===== config.mk =====
export PLATFORM = ihp-sg13g2
export DESIGN_NAME = input_port_fifo_flat
export DESIGN_NICKNAME = d
export VERILOG_FILES = /design/src/rtl/input_port_fifo_if.sv /design/src/rtl/input_port_fifo.sv /design/src/flat_wrapper.sv
export SDC_FILE = /design/constraint.sdc
export NUM_CORES = 1
export LEC_CHECK = 0
export ABC_AREA = 1
export BUFFER_PORTS_ARGS = -buffer_cell sg13g2_buf_2
export CAP_MARGIN = 20
export CORE_ASPECT_RATIO = 2
export CORE_MARGIN = 25
export CORE_UTILIZATION = 30
export CTS_BUF_LIST = sg13g2_buf_8
export DETAILED_ROUTE_END_ITERATION = 8
export SYNTH_ARGS = -nofsm -noshare
export SYNTH_HDL_FRONTEND = slang
export SYNTH_SLANG_ARGS = --single-unit

===== constraint.sdc =====
create_clock -name i_clk -period 2.4 [get_ports i_clk]
set_clock_uncertainty 0.2 [all_clocks]
set_input_delay 0.24 -clock i_clk [delete_from_list [all_inputs] [get_ports i_clk]]
set_output_delay 0.24 -clock i_clk [all_outputs]
set_load 0.02 [all_outputs]

===== src/rtl/input_port_fifo_if.sv =====
// input_port_fifo_if: producer/CPU-side signals of the buffered input port; o_irq exists only with INPUT_PORT_IRQ_EN
interface input_port_fifo_if #(
  parameter int WIDTH_DATA_LENGTH = 8,
  parameter int DEPTH = 4
);
  logic [WIDTH_DATA_LENGTH-1:0] i_input;
  logic i_write;
  logic i_read;
  logic i_overflow_clr;
  logic [WIDTH_DATA_LENGTH-1:0] o_output;
  logic o_empty;
  logic o_full;
  logic [$clog2(DEPTH):0] o_count;
  logic o_overflow;
`ifdef INPUT_PORT_IRQ_EN
  logic o_irq;
  modport master(output i_input, i_write, i_read, i_overflow_clr,
                 input o_output, o_empty, o_full, o_count, o_overflow, o_irq);
  modport slave(input i_input, i_write, i_read, i_overflow_clr,
                output o_output, o_empty, o_full, o_count, o_overflow, o_irq);
`else
  modport master(output i_input, i_write, i_read, i_overflow_clr,
                 input o_output, o_empty, o_full, o_count, o_overflow);
  modport slave(input i_input, i_write, i_read, i_overflow_clr,
                output o_output, o_empty, o_full, o_count, o_overflow);
`endif
endinterface


===== src/rtl/input_port_fifo.sv =====
// input_port_fifo: DEPTH-entry FIFO ahead of a registered output word with polling flags; INPUT_PORT_IRQ_EN adds a count-threshold Irq
module input_port_fifo #(
  parameter int WIDTH_DATA_LENGTH = 8,
  parameter int DEPTH = 4,
  parameter int IRQ_THRESHOLD = 1
) (
  input logic i_clk,
  input logic i_rst,
  input_port_fifo_if.slave bus
);
  localparam int AW = $clog2(DEPTH);
  localparam int CW = AW + 1;
  logic [WIDTH_DATA_LENGTH-1:0] r_mem [DEPTH];
  logic [WIDTH_DATA_LENGTH-1:0] r_output;
  logic [AW-1:0] r_wrpt, r_rdpt;
  logic [CW-1:0] r_count;
  logic r_overflow;
  logic w_empty, w_full, w_acc_r, w_acc_w, w_drop;
  assign w_empty = r_count == '0;
  assign w_full = r_count == CW'(DEPTH);
  assign w_acc_r = bus.i_read & ~w_empty;
  assign w_acc_w = bus.i_write & (~w_full | w_acc_r);
  assign w_drop = bus.i_write & ~w_acc_w;
  assign bus.o_output = r_output;
  assign bus.o_empty = w_empty;
  assign bus.o_full = w_full;
  assign bus.o_count = r_count;
  assign bus.o_overflow = r_overflow;
`ifdef INPUT_PORT_IRQ_EN
  assign bus.o_irq = r_count >= CW'(IRQ_THRESHOLD);
`else
  if (IRQ_THRESHOLD == 0) begin : g_irq_absent
  end
`endif
  // storage array: no reset, contents behind the pointers are don't-care
  always_ff @(posedge i_clk)
    if (w_acc_w) r_mem[r_wrpt] <= bus.i_input;
  // pointers, occupancy and popped word; pointers wrap naturally at DEPTH
  always_ff @(posedge i_clk)
    if (i_rst) begin
      r_wrpt <= '0;
      r_rdpt <= '0;
      r_count <= '0;
      r_output <= '0;
    end else begin
      r_wrpt <= w_acc_w ? r_wrpt + AW'(1) : r_wrpt;
      r_rdpt <= w_acc_r ? r_rdpt + AW'(1) : r_rdpt;
      r_count <= r_count + CW'(w_acc_w) - CW'(w_acc_r);
      r_output <= w_acc_r ? r_mem[r_rdpt] : r_output;
    end
  // sticky overflow: a dropped write beats a simultaneous clear
  always_ff @(posedge i_clk)
    if (i_rst) r_overflow <= 1'b0;
    else r_overflow <= w_drop | (r_overflow & ~bus.i_overflow_clr);
endmodule


===== src/flat_wrapper.sv =====
// flat-port wrapper written by rule: the top's interface ports become plain ports
module input_port_fifo_flat 
#(
  parameter int WIDTH_DATA_LENGTH = 8,
  parameter int DEPTH = 4,
  parameter int IRQ_THRESHOLD = 1
)
  (i_clk, i_rst, bus_i_input, bus_i_write, bus_i_read, bus_i_overflow_clr, bus_o_output, bus_o_empty, bus_o_full, bus_o_count, bus_o_overflow);
  input_port_fifo_if #(.WIDTH_DATA_LENGTH(WIDTH_DATA_LENGTH), .DEPTH(DEPTH)) bus_i ();
  input logic i_clk;
  input logic i_rst;
  input wire logic [$bits(bus_i.i_input)-1:0] bus_i_input;
  input wire logic [$bits(bus_i.i_write)-1:0] bus_i_write;
  input wire logic [$bits(bus_i.i_read)-1:0] bus_i_read;
  input wire logic [$bits(bus_i.i_overflow_clr)-1:0] bus_i_overflow_clr;
  output wire logic [$bits(bus_i.o_output)-1:0] bus_o_output;
  output wire logic [$bits(bus_i.o_empty)-1:0] bus_o_empty;
  output wire logic [$bits(bus_i.o_full)-1:0] bus_o_full;
  output wire logic [$bits(bus_i.o_count)-1:0] bus_o_count;
  output wire logic [$bits(bus_i.o_overflow)-1:0] bus_o_overflow;
  assign bus_i.i_input = bus_i_input;
  assign bus_i.i_write = bus_i_write;
  assign bus_i.i_read = bus_i_read;
  assign bus_i.i_overflow_clr = bus_i_overflow_clr;
  assign bus_o_output = bus_i.o_output;
  assign bus_o_empty = bus_i.o_empty;
  assign bus_o_full = bus_i.o_full;
  assign bus_o_count = bus_i.o_count;
  assign bus_o_overflow = bus_i.o_overflow;
  input_port_fifo #(.WIDTH_DATA_LENGTH(WIDTH_DATA_LENGTH), .DEPTH(DEPTH), .IRQ_THRESHOLD(IRQ_THRESHOLD)) u_core (.i_clk(i_clk), .i_rst(i_rst), .bus(bus_i));
endmodule

===== ihp-sg13g2_excerpts/config.mk =====
# Excerpt of ihp-sg13g2/config.mk
# A value set with ?= is a default, which the design's own settings replace.
export DONT_USE_CELLS += \
sg13g2_lgcp_1 \
sg13g2_sighold \
sg13g2_slgcp_1 \
sg13g2_dfrbp_2
export IO_PLACER_V ?= Metal2
export IO_PLACER_H ?= Metal3
export MIN_ROUTING_LAYER    ?= Metal2
export MAX_ROUTING_LAYER    ?= Metal5

===== ihp-sg13g2_excerpts/tech.lef =====
# Excerpt of ihp-sg13g2/lef/sg13g2_tech.lef
LAYER Metal1
  TYPE ROUTING ;
  DIRECTION HORIZONTAL ;
  PITCH 0.42 ;
  WIDTH 0.16 ;
END Metal1
LAYER Metal2
  TYPE ROUTING ;
  DIRECTION VERTICAL ;
  PITCH 0.48 ;
  WIDTH 0.20 ;
END Metal2
LAYER Metal3
  TYPE ROUTING ;
  DIRECTION HORIZONTAL ;
  PITCH 0.42 ;
  WIDTH 0.20 ;
END Metal3
LAYER Metal4
  TYPE ROUTING ;
  DIRECTION VERTICAL ;
  PITCH 0.48 ;
  WIDTH 0.20 ;
END Metal4
LAYER Metal5
  TYPE ROUTING ;
  DIRECTION HORIZONTAL ;
  PITCH 0.42 ;
  WIDTH 0.20 ;
END Metal5
# Excerpt of ihp-sg13g2/lef/sg13g2_stdcell.lef
SITE CoreSite
  CLASS CORE ;
  SIZE 0.48 BY 3.78 ;
END CoreSite

===== ihp-sg13g2_excerpts/setRC.tcl =====
# Excerpt of ihp-sg13g2/setRC.tcl
# kohm/um and pF/um, for estimates until the routed wires are extracted.
set_layer_rc -layer Metal2 -resistance 2.53519E-03 -capacitance 1.69121E-04
set_layer_rc -layer Metal3 -resistance 1.54329E-03 -capacitance 1.82832E-04
set_layer_rc -layer Metal4 -resistance 6.31424E-04 -capacitance 1.66454E-04
set_layer_rc -layer Metal5 -resistance 6.84051E-04 -capacitance 8.57431E-05
set_wire_rc -signal -resistance 2.07259E-03 -capacitance 1.73072E-04
set_wire_rc -clock -resistance 2.48603E-03 -capacitance 1.44812E-04

===== ihp-sg13g2_excerpts/cells.lib =====
/* Parts of the Liberty data used for synthesis and timing (excerpt, values as in the source).
   Cells: for some kinds of gate, the type with the most total area after synthesis. It also covers
   part of the worst setup path after layout. Some of that path's arcs have their delay table, with
   only the index points near the path's slews and loads. The other tables are samples, cut to their
   first index points. Everything else is left out. */
/* ihp-sg13g2/lib/sg13g2_stdcell_typ_1p20V_25C.lib */
library (sg13g2_stdcell_typ_1p20V_25C) {
  delay_model : table_lookup;
  capacitive_load_unit (1,pf);
  leakage_power_unit : "1pW";
  time_unit : "1ns";
  voltage_unit : "1V";
  nom_temperature : 25;
  nom_voltage : 1.2;
  operating_conditions (sg13g2_stdcell_typ_1p20V_25C) {
    process : 1;
    temperature : 25;
    voltage : 1.2;
  }
  lu_table_template (TIMING_DELAY_7x7ds1) {
    variable_1 : input_net_transition;
    variable_2 : total_output_net_capacitance;
  }
  power_lut_template (passive_POWER_7x1ds1) {
    variable_1 : input_transition_time;
  }
  cell (sg13g2_a21oi_1) {
    area : 9.072;
    cell_leakage_power : 114.477;
    pin (Y) {
      direction : "output";
      function : "!((A1*A2)+B1)";
      max_capacitance : 0.3;
    }
    pin (A1) {
      direction : "input";
      capacitance : 0.00301392;
    }
    pin (A2) {
      direction : "input";
      capacitance : 0.00304949;
    }
    pin (B1) {
      direction : "input";
      capacitance : 0.00287829;
    }
  }
  cell (sg13g2_buf_1) {
    area : 7.2576;
    pin (X) {
      direction : "output";
      function : "A";
      max_capacitance : 0.3;
      timing () {
        related_pin : "A";
        timing_sense : positive_unate;
        timing_type : combinational;
        cell_rise (TIMING_DELAY_7x7ds1) {
          index_1 ("0.0186, 0.0966, 0.174");
          index_2 ("0.001, 0.0234, 0.039");
          values ( \
            "0.0497009, 0.115315, 0.158891", \
            "0.0829743, 0.149228, 0.192875", \
            "0.103788, 0.170779, 0.214343" \
          );
        }
      }
    }
    pin (A) {
      direction : "input";
      capacitance : 0.00226339;
    }
  }
  cell (sg13g2_dfrbpq_1) {
    area : 48.9888;
    cell_leakage_power : 510.516;
    pin (Q) {
      direction : "output";
      function : "IQ";
      max_capacitance : 0.3;
      timing () {
        related_pin : "CLK";
        timing_sense : non_unate;
        timing_type : rising_edge;
        cell_rise (TIMING_DELAY_7x7ds1) {
          index_1 ("0.0186, 0.0966");
          index_2 ("0.0234, 0.039");
          values ( \
            "0.221556, 0.264872", \
            "0.259702, 0.303134" \
          );
        }
      }
    }
    pin (CLK) {
      direction : "input";
      capacitance : 0.00276968;
      internal_power () {
        rise_power (passive_POWER_7x1ds1) {
          index_1 ("0.0186, 0.0966, 0.174");
          values ( \
            "0.0110468, 0.0106605, 0.0106869" \
          );
        }
      }
    }
    pin (D) {
      direction : "input";
      capacitance : 0.00141962;
    }
    pin (RESET_B) {
      direction : "input";
      capacitance : 0.00508666;
    }
    ff (IQ,IQN) {
      clear : "RESET_B'";
      clocked_on : "CLK";
      next_state : "D";
    }
  }
  cell (sg13g2_inv_2) {
    area : 7.2576;
    pin (Y) {
      direction : "output";
      function : "!(A)";
      max_capacitance : 0.6;
      timing () {
        related_pin : "A";
        timing_sense : negative_unate;
        timing_type : combinational;
        cell_fall (TIMING_DELAY_7x7ds1) {
          index_1 ("0.0186, 0.0966, 0.174");
          index_2 ("0.001, 0.0468");
          values ( \
            "0.0173028, 0.0716669", \
            "0.0342181, 0.117249", \
            "0.0429622, 0.15119" \
          );
        }
      }
    }
    pin (A) {
      direction : "input";
      capacitance : 0.00567488;
    }
  }
  cell (sg13g2_nand2_1) {
    area : 7.2576;
    cell_leakage_power : 81.2456;
    pin (Y) {
      direction : "output";
      function : "!(A*B)";
      max_capacitance : 0.3;
    }
    pin (A) {
      direction : "input";
      capacitance : 0.00288593;
    }
    pin (B) {
      direction : "input";
      capacitance : 0.00297812;
    }
  }
  cell (sg13g2_nand2_2) {
    area : 10.8864;
    pin (Y) {
      direction : "output";
      function : "!(A*B)";
      max_capacitance : 0.6;
      timing () {
        related_pin : "A";
        timing_sense : negative_unate;
        timing_type : combinational;
        cell_fall (TIMING_DELAY_7x7ds1) {
          index_1 ("0.0966, 0.174");
          index_2 ("0.001, 0.0468, 0.078");
          values ( \
            "0.0486642, 0.169885, 0.237191", \
            "0.0604594, 0.205843, 0.277278" \
          );
        }
      }
    }
    pin (A) {
      direction : "input";
      capacitance : 0.00559162;
    }
    pin (B) {
      direction : "input";
      capacitance : 0.00571313;
    }
  }
  cell (sg13g2_nor3_2) {
    area : 16.3296;
    pin (Y) {
      direction : "output";
      function : "!(A+B+C)";
      max_capacitance : 0.6;
      timing () {
        related_pin : "C";
        timing_sense : negative_unate;
        timing_type : combinational;
        cell_rise (TIMING_DELAY_7x7ds1) {
          index_1 ("0.0186, 0.0966");
          index_2 ("0.001, 0.0468");
          values ( \
            "0.0462979, 0.253526", \
            "0.0695274, 0.282839" \
          );
        }
      }
    }
    pin (A) {
      direction : "input";
      capacitance : 0.00575969;
    }
    pin (B) {
      direction : "input";
      capacitance : 0.0057518;
    }
    pin (C) {
      direction : "input";
      capacitance : 0.00557185;
    }
  }
  cell (sg13g2_o21ai_1) {
    area : 9.072;
    cell_leakage_power : 126.64;
    pin (Y) {
      direction : "output";
      function : "!((A1+A2)*B1)";
      max_capacitance : 0.3;
    }
    pin (A1) {
      direction : "input";
      capacitance : 0.00337155;
    }
    pin (A2) {
      direction : "input";
      capacitance : 0.0033406;
    }
    pin (B1) {
      direction : "input";
      capacitance : 0.00320963;
    }
  }
}

[Cells and area after synthesis, for the excerpt's cell types]
Instances and area
  dfrbpq_1: number 48, area of all instances 2351.5 um^2
  o21ai_1: number 43, area of all instances 390.1 um^2
  nand2_1: number 36, area of all instances 261.3 um^2
  a21oi_1: number 20, area of all instances 181.4 um^2
  nor3_2: number 3, area of all instances 49.0 um^2
  nand2_2: number 4, area of all instances 43.5 um^2
  buf_1: number 2, area of all instances 14.5 um^2
  inv_2: number 2, area of all instances 14.5 um^2
  other types (16): number 79, area of all instances 821.6 um^2
  total: number 237, area of all instances 4127.5 um^2

[Slew, load and delay along the final worst setup path]
Loads are pin plus wire capacitance. Wire resistance can move a delay away from a plain table lookup.
Start of the path
  kind: reg2reg
  clock arrival at the launching flip-flop: 0.1710 ns
Arc by arc
  dfrbpq_1: pins CLK->Q, edges rise->rise, wire delay to the input 0.0000 ns, input transition 0.0281 ns, load 0.0290 pF, arc delay 0.2414 ns
  inv_2: pins A->Y, edges rise->fall, wire delay to the input 0.0004 ns, input transition 0.1232 ns, load 0.0058 pF, arc delay 0.0468 ns
  nor3_2: pins C->Y, edges fall->rise, wire delay to the input 0.0000 ns, input transition 0.0316 ns, load 0.0160 pF, arc delay 0.1182 ns
  nand2_2: pins A->Y, edges rise->fall, wire delay to the input 0.0003 ns, input transition 0.1351 ns, load 0.0064 pF, arc delay 0.0701 ns
  nand2_2: pins A->Y, edges fall->rise, wire delay to the input 0.0001 ns, input transition 0.0501 ns, load 0.0236 pF, arc delay 0.0652 ns
  inv_2: pins A->Y, edges rise->fall, wire delay to the input 0.0004 ns, input transition 0.0610 ns, load 0.0155 pF, arc delay 0.0485 ns
  nand3_1: pins A->Y, edges fall->rise, wire delay to the input 0.0001 ns, input transition 0.0359 ns, load 0.0086 pF, arc delay 0.0541 ns
  buf_1: pins A->X, edges rise->rise, wire delay to the input 0.0001 ns, input transition 0.0621 ns, load 0.0378 pF, arc delay 0.1744 ns
  buf_1: pins A->X, edges rise->rise, wire delay to the input 0.0005 ns, input transition 0.1595 ns, load 0.0390 pF, arc delay 0.2098 ns
  nand2_1: pins A->Y, edges rise->fall, wire delay to the input 0.0004 ns, input transition 0.1644 ns, load 0.0048 pF, arc delay 0.0867 ns
  o21ai_1: pins B1->Y, edges fall->rise, wire delay to the input 0.0000 ns, input transition 0.0629 ns, load 0.0022 pF, arc delay 0.0443 ns
At the end point
  data arrival time: 1.3328 ns
  required time: 2.2413 ns
  path slack: 0.9085 ns

==> flow_summary.yaml <==
run_status:
  status: "finished clean"
placed_design:
  gp_congestion: 0.487
  dp_hpwl_um: 5470
  port-buffer-count: 26
  post_dp_cell_area_sq_um: 4640
  dp_cells: 315
route:
  routedWlPerCell_um: 20.8
  drt-metal2-wl_um: 4130
  via_per_inst: 5.29
  drtIter0Drc: 46
  metal4WireLength_um: 128
  drtPass1Iterations: 4
  drc: 0
  finalWirelength_um: 6730
  ant_nets: 0
  wl_metal3_um: 2470
  via_count: 1715
critical_path:
  crit_slowest_cell: "dfrbpq_1"
  critical_path_class: "reg2reg"
  rr_startpoint: "u_core.bus.o_count[2]$_SDFF_PP0_"
  slowest_delay_ns: 0.24
  r2r-end: "u_core.r_mem[2][1]$_DFFE_PP_"
  crit_chain: "inv_2, nor3_2, nand2_2, nand2_2, inv_2, nand3_1, buf_1, buf_1, nand2_1, o21ai_1"
  critPathArrivalTime_ns: 1.33
  regToRegSetupSlack_ns: 0.91
  reg2regPathDepth: 10
  end_kind: "flop"
  crit_fanout: 8
  startpoint_type: "flop"
  required_ns: 2.24
sta:
  period_share_pct: 62.1
  min_period_ns: 1.49
  drv_fanout: 0
  max_freq_ghz: 0.670
  setup_violations: 0
  slew_violations: 0
  worst_hold_slack_ns: 0.0363
  setup_tns_ns: 0
  worst_pin_slew_ns: 0.213
  max_slew_margin_pct: 91.5
  rsz0062_at_grt: "no"
  hold_viol: 0
min_path:
  min_from: "i_rst"
  hold_path_end: "u_core.r_wrpt[1]$_SDFFE_PP0P_"
  worstHoldPathType: "in2reg"
  hold_path_depth: 2
finish:
  final_cells: 324
  fin_area_sq_um: 4850
  regArea_sq_um: 2350
  diodes: 0
  synthToLayoutAreaGrowth_pct: 17.5
  drive_above_1_share_pct: 14.5
  final_core_util_pct: 36.4
  multi_input_area_sq_um: 1440
  fillers: 885
  final_net_count: 339
synthesis:
  synth.avg_cell_area_sq_um: 17.4
  yosysTopAreaCellShare_pct: 57.0
  syn_area_sq_um: 4130
  synth_area_leaders: "dfrbpq_1, o21ai_1, nand2_1"
  yosysSeqAreaShare_pct: 57.0
  synth-main-ff-cell: "dfrbpq_1"
  synthTopCellsByCount: "dfrbpq_1, o21ai_1, nand2_1"
  synth_top_area_cell: "dfrbpq_1"
  synth-seq-cells: 48
  synth_warnings: 1
  synth_cell_type_count: 24
  yosysMostFrequentCell: "dfrbpq_1"
  netlist_instances: 237
die:
  die_x_um: 133
  ios: 27
  core_sq_um: 13300
  num_rows: 43
  initial_core_util_pct: 30.9
  die_area_sq_um: 28700
  fp.dieH_um: 216
  tap_cells: 0
power_and_ir_drop:
  power.density_nw_per_um2: 524
  ir_worst_vdd_v: 0.00119
  leakagePower_nw: 546
global_routing:
  grt_antenna_before_repair: 0
  grt_pass1_wl_um: 10600
  grt-ovfl-total: 0
  grtUsageTotal_pct: 3.46
  first_global_vias: 1795
  grt_max_degree: 9
clock_network:
  clk_pin_slew_worst_paths_ns: 0.03
  clock-sinks: 48
  root_buffer: "buf_8"
  clock_latency_ns: 0.17
  cts_setup_buffers: 0
  cts_inserted_buffers: 9
  holdBufCountCts: 0
  cts-resized-gates: 0
  htreeDepth: 3
  tritoncts: "built"
  clockBufferDepth: 2
flow_run:
  drv_cap: 0
## cell type report
type | count | area share, %
sequential | 48 | 48.5
inverter | 25 | 2.99
tie | 48 | 7.18
timing repair buffer | 42 | 7.26
multi-input combinational | 152 | 29.7
clock buffer | 9 | 4.38
## layer usage
metal	vias up	GRT usage, %	part of all wire (%)
Metal5	-	0	0
Metal4	0	0.114	1.9
Metal3	24	4.48	37
Metal2	734	9.97	61
Metal1	957	-	-
## flip-flops by register name, summed over array words and instances (netlist names)
name	flops
u_core.bus.o_output	8
u_core.r_mem	32
u_core.r_rdpt	2
u_core.bus.o_overflow	1
u_core.bus.o_count	3
u_core.r_wrpt	2
## stage by stage
step	setup slack (ns)	power (mW)
after floorplan	1.12	1.94
after global placement	0.972	2.07
after detailed placement	0.921	2.09
after CTS	0.905	2.57
after global routing	0.786	2.67
final	0.908	2.54
## worst max-delay path: cells and delay by family (launching register included)
kind	cells	cell delay, ns
AOI/OAI and AO/OA	1	0.04
and+or+nand+nor	5	0.40
DFF	1	0.24
buffers and inverters	4	0.48
## cells by family (layout without fill, tap and decap cells)
group	Yosys count	in the layout	share of synthesized area, %
compound gates	71	71	15.9
xor+xnor	2	2	0.703
buf+inv	36	76	7.96
mux	8	8	3.52
simple gates	71	71	14.7
flops	48	48	57.0
other cells	1	48	0.176
## layout by cell type, fill, tap and decap left out, drive strengths merged, types with 5 or more instances in the layout
cell type and count:
a21oi 20, nand2 40, buf 51, dfrbpq 48, o21ai 43, inv 25, a22oi 8, tiehi 48
mux2 8, nor2 5, nand2b 11, nor3 6
## power breakdown
part / total (mW) / switching (mW) / internal [mW]
clock: 0.463 / 0.187 / 0.275
combinational: 0.515 / 0.285 / 0.230
sequential: 1.56 / 0.103 / 1.46
total: 2.54 / 0.575 / 1.96
## worst max path at each step
stage                                                start                            to  slack [ns]  cells past startpoint
after CTS                 u_core.bus.o_count[2]$_SDFF_PP0_  u_core.r_mem[2][5]$_DFFE_PP_        0.90                     10
after global routing      u_core.bus.o_count[2]$_SDFF_PP0_  u_core.r_mem[2][1]$_DFFE_PP_        0.79                     10
after global placement    u_core.bus.o_count[2]$_SDFF_PP0_  u_core.r_mem[2][3]$_DFFE_PP_        0.97                     10
after floorplan           u_core.bus.o_count[2]$_SDFF_PP0_  u_core.r_mem[0][6]$_DFFE_PP_        1.12                     10
final                     u_core.bus.o_count[2]$_SDFF_PP0_  u_core.r_mem[2][1]$_DFFE_PP_        0.91                     10
after detailed placement  u_core.bus.o_count[2]$_SDFF_PP0_  u_core.r_mem[2][5]$_DFFE_PP_        0.92                     10
Power figures use the tool's default switching activity.
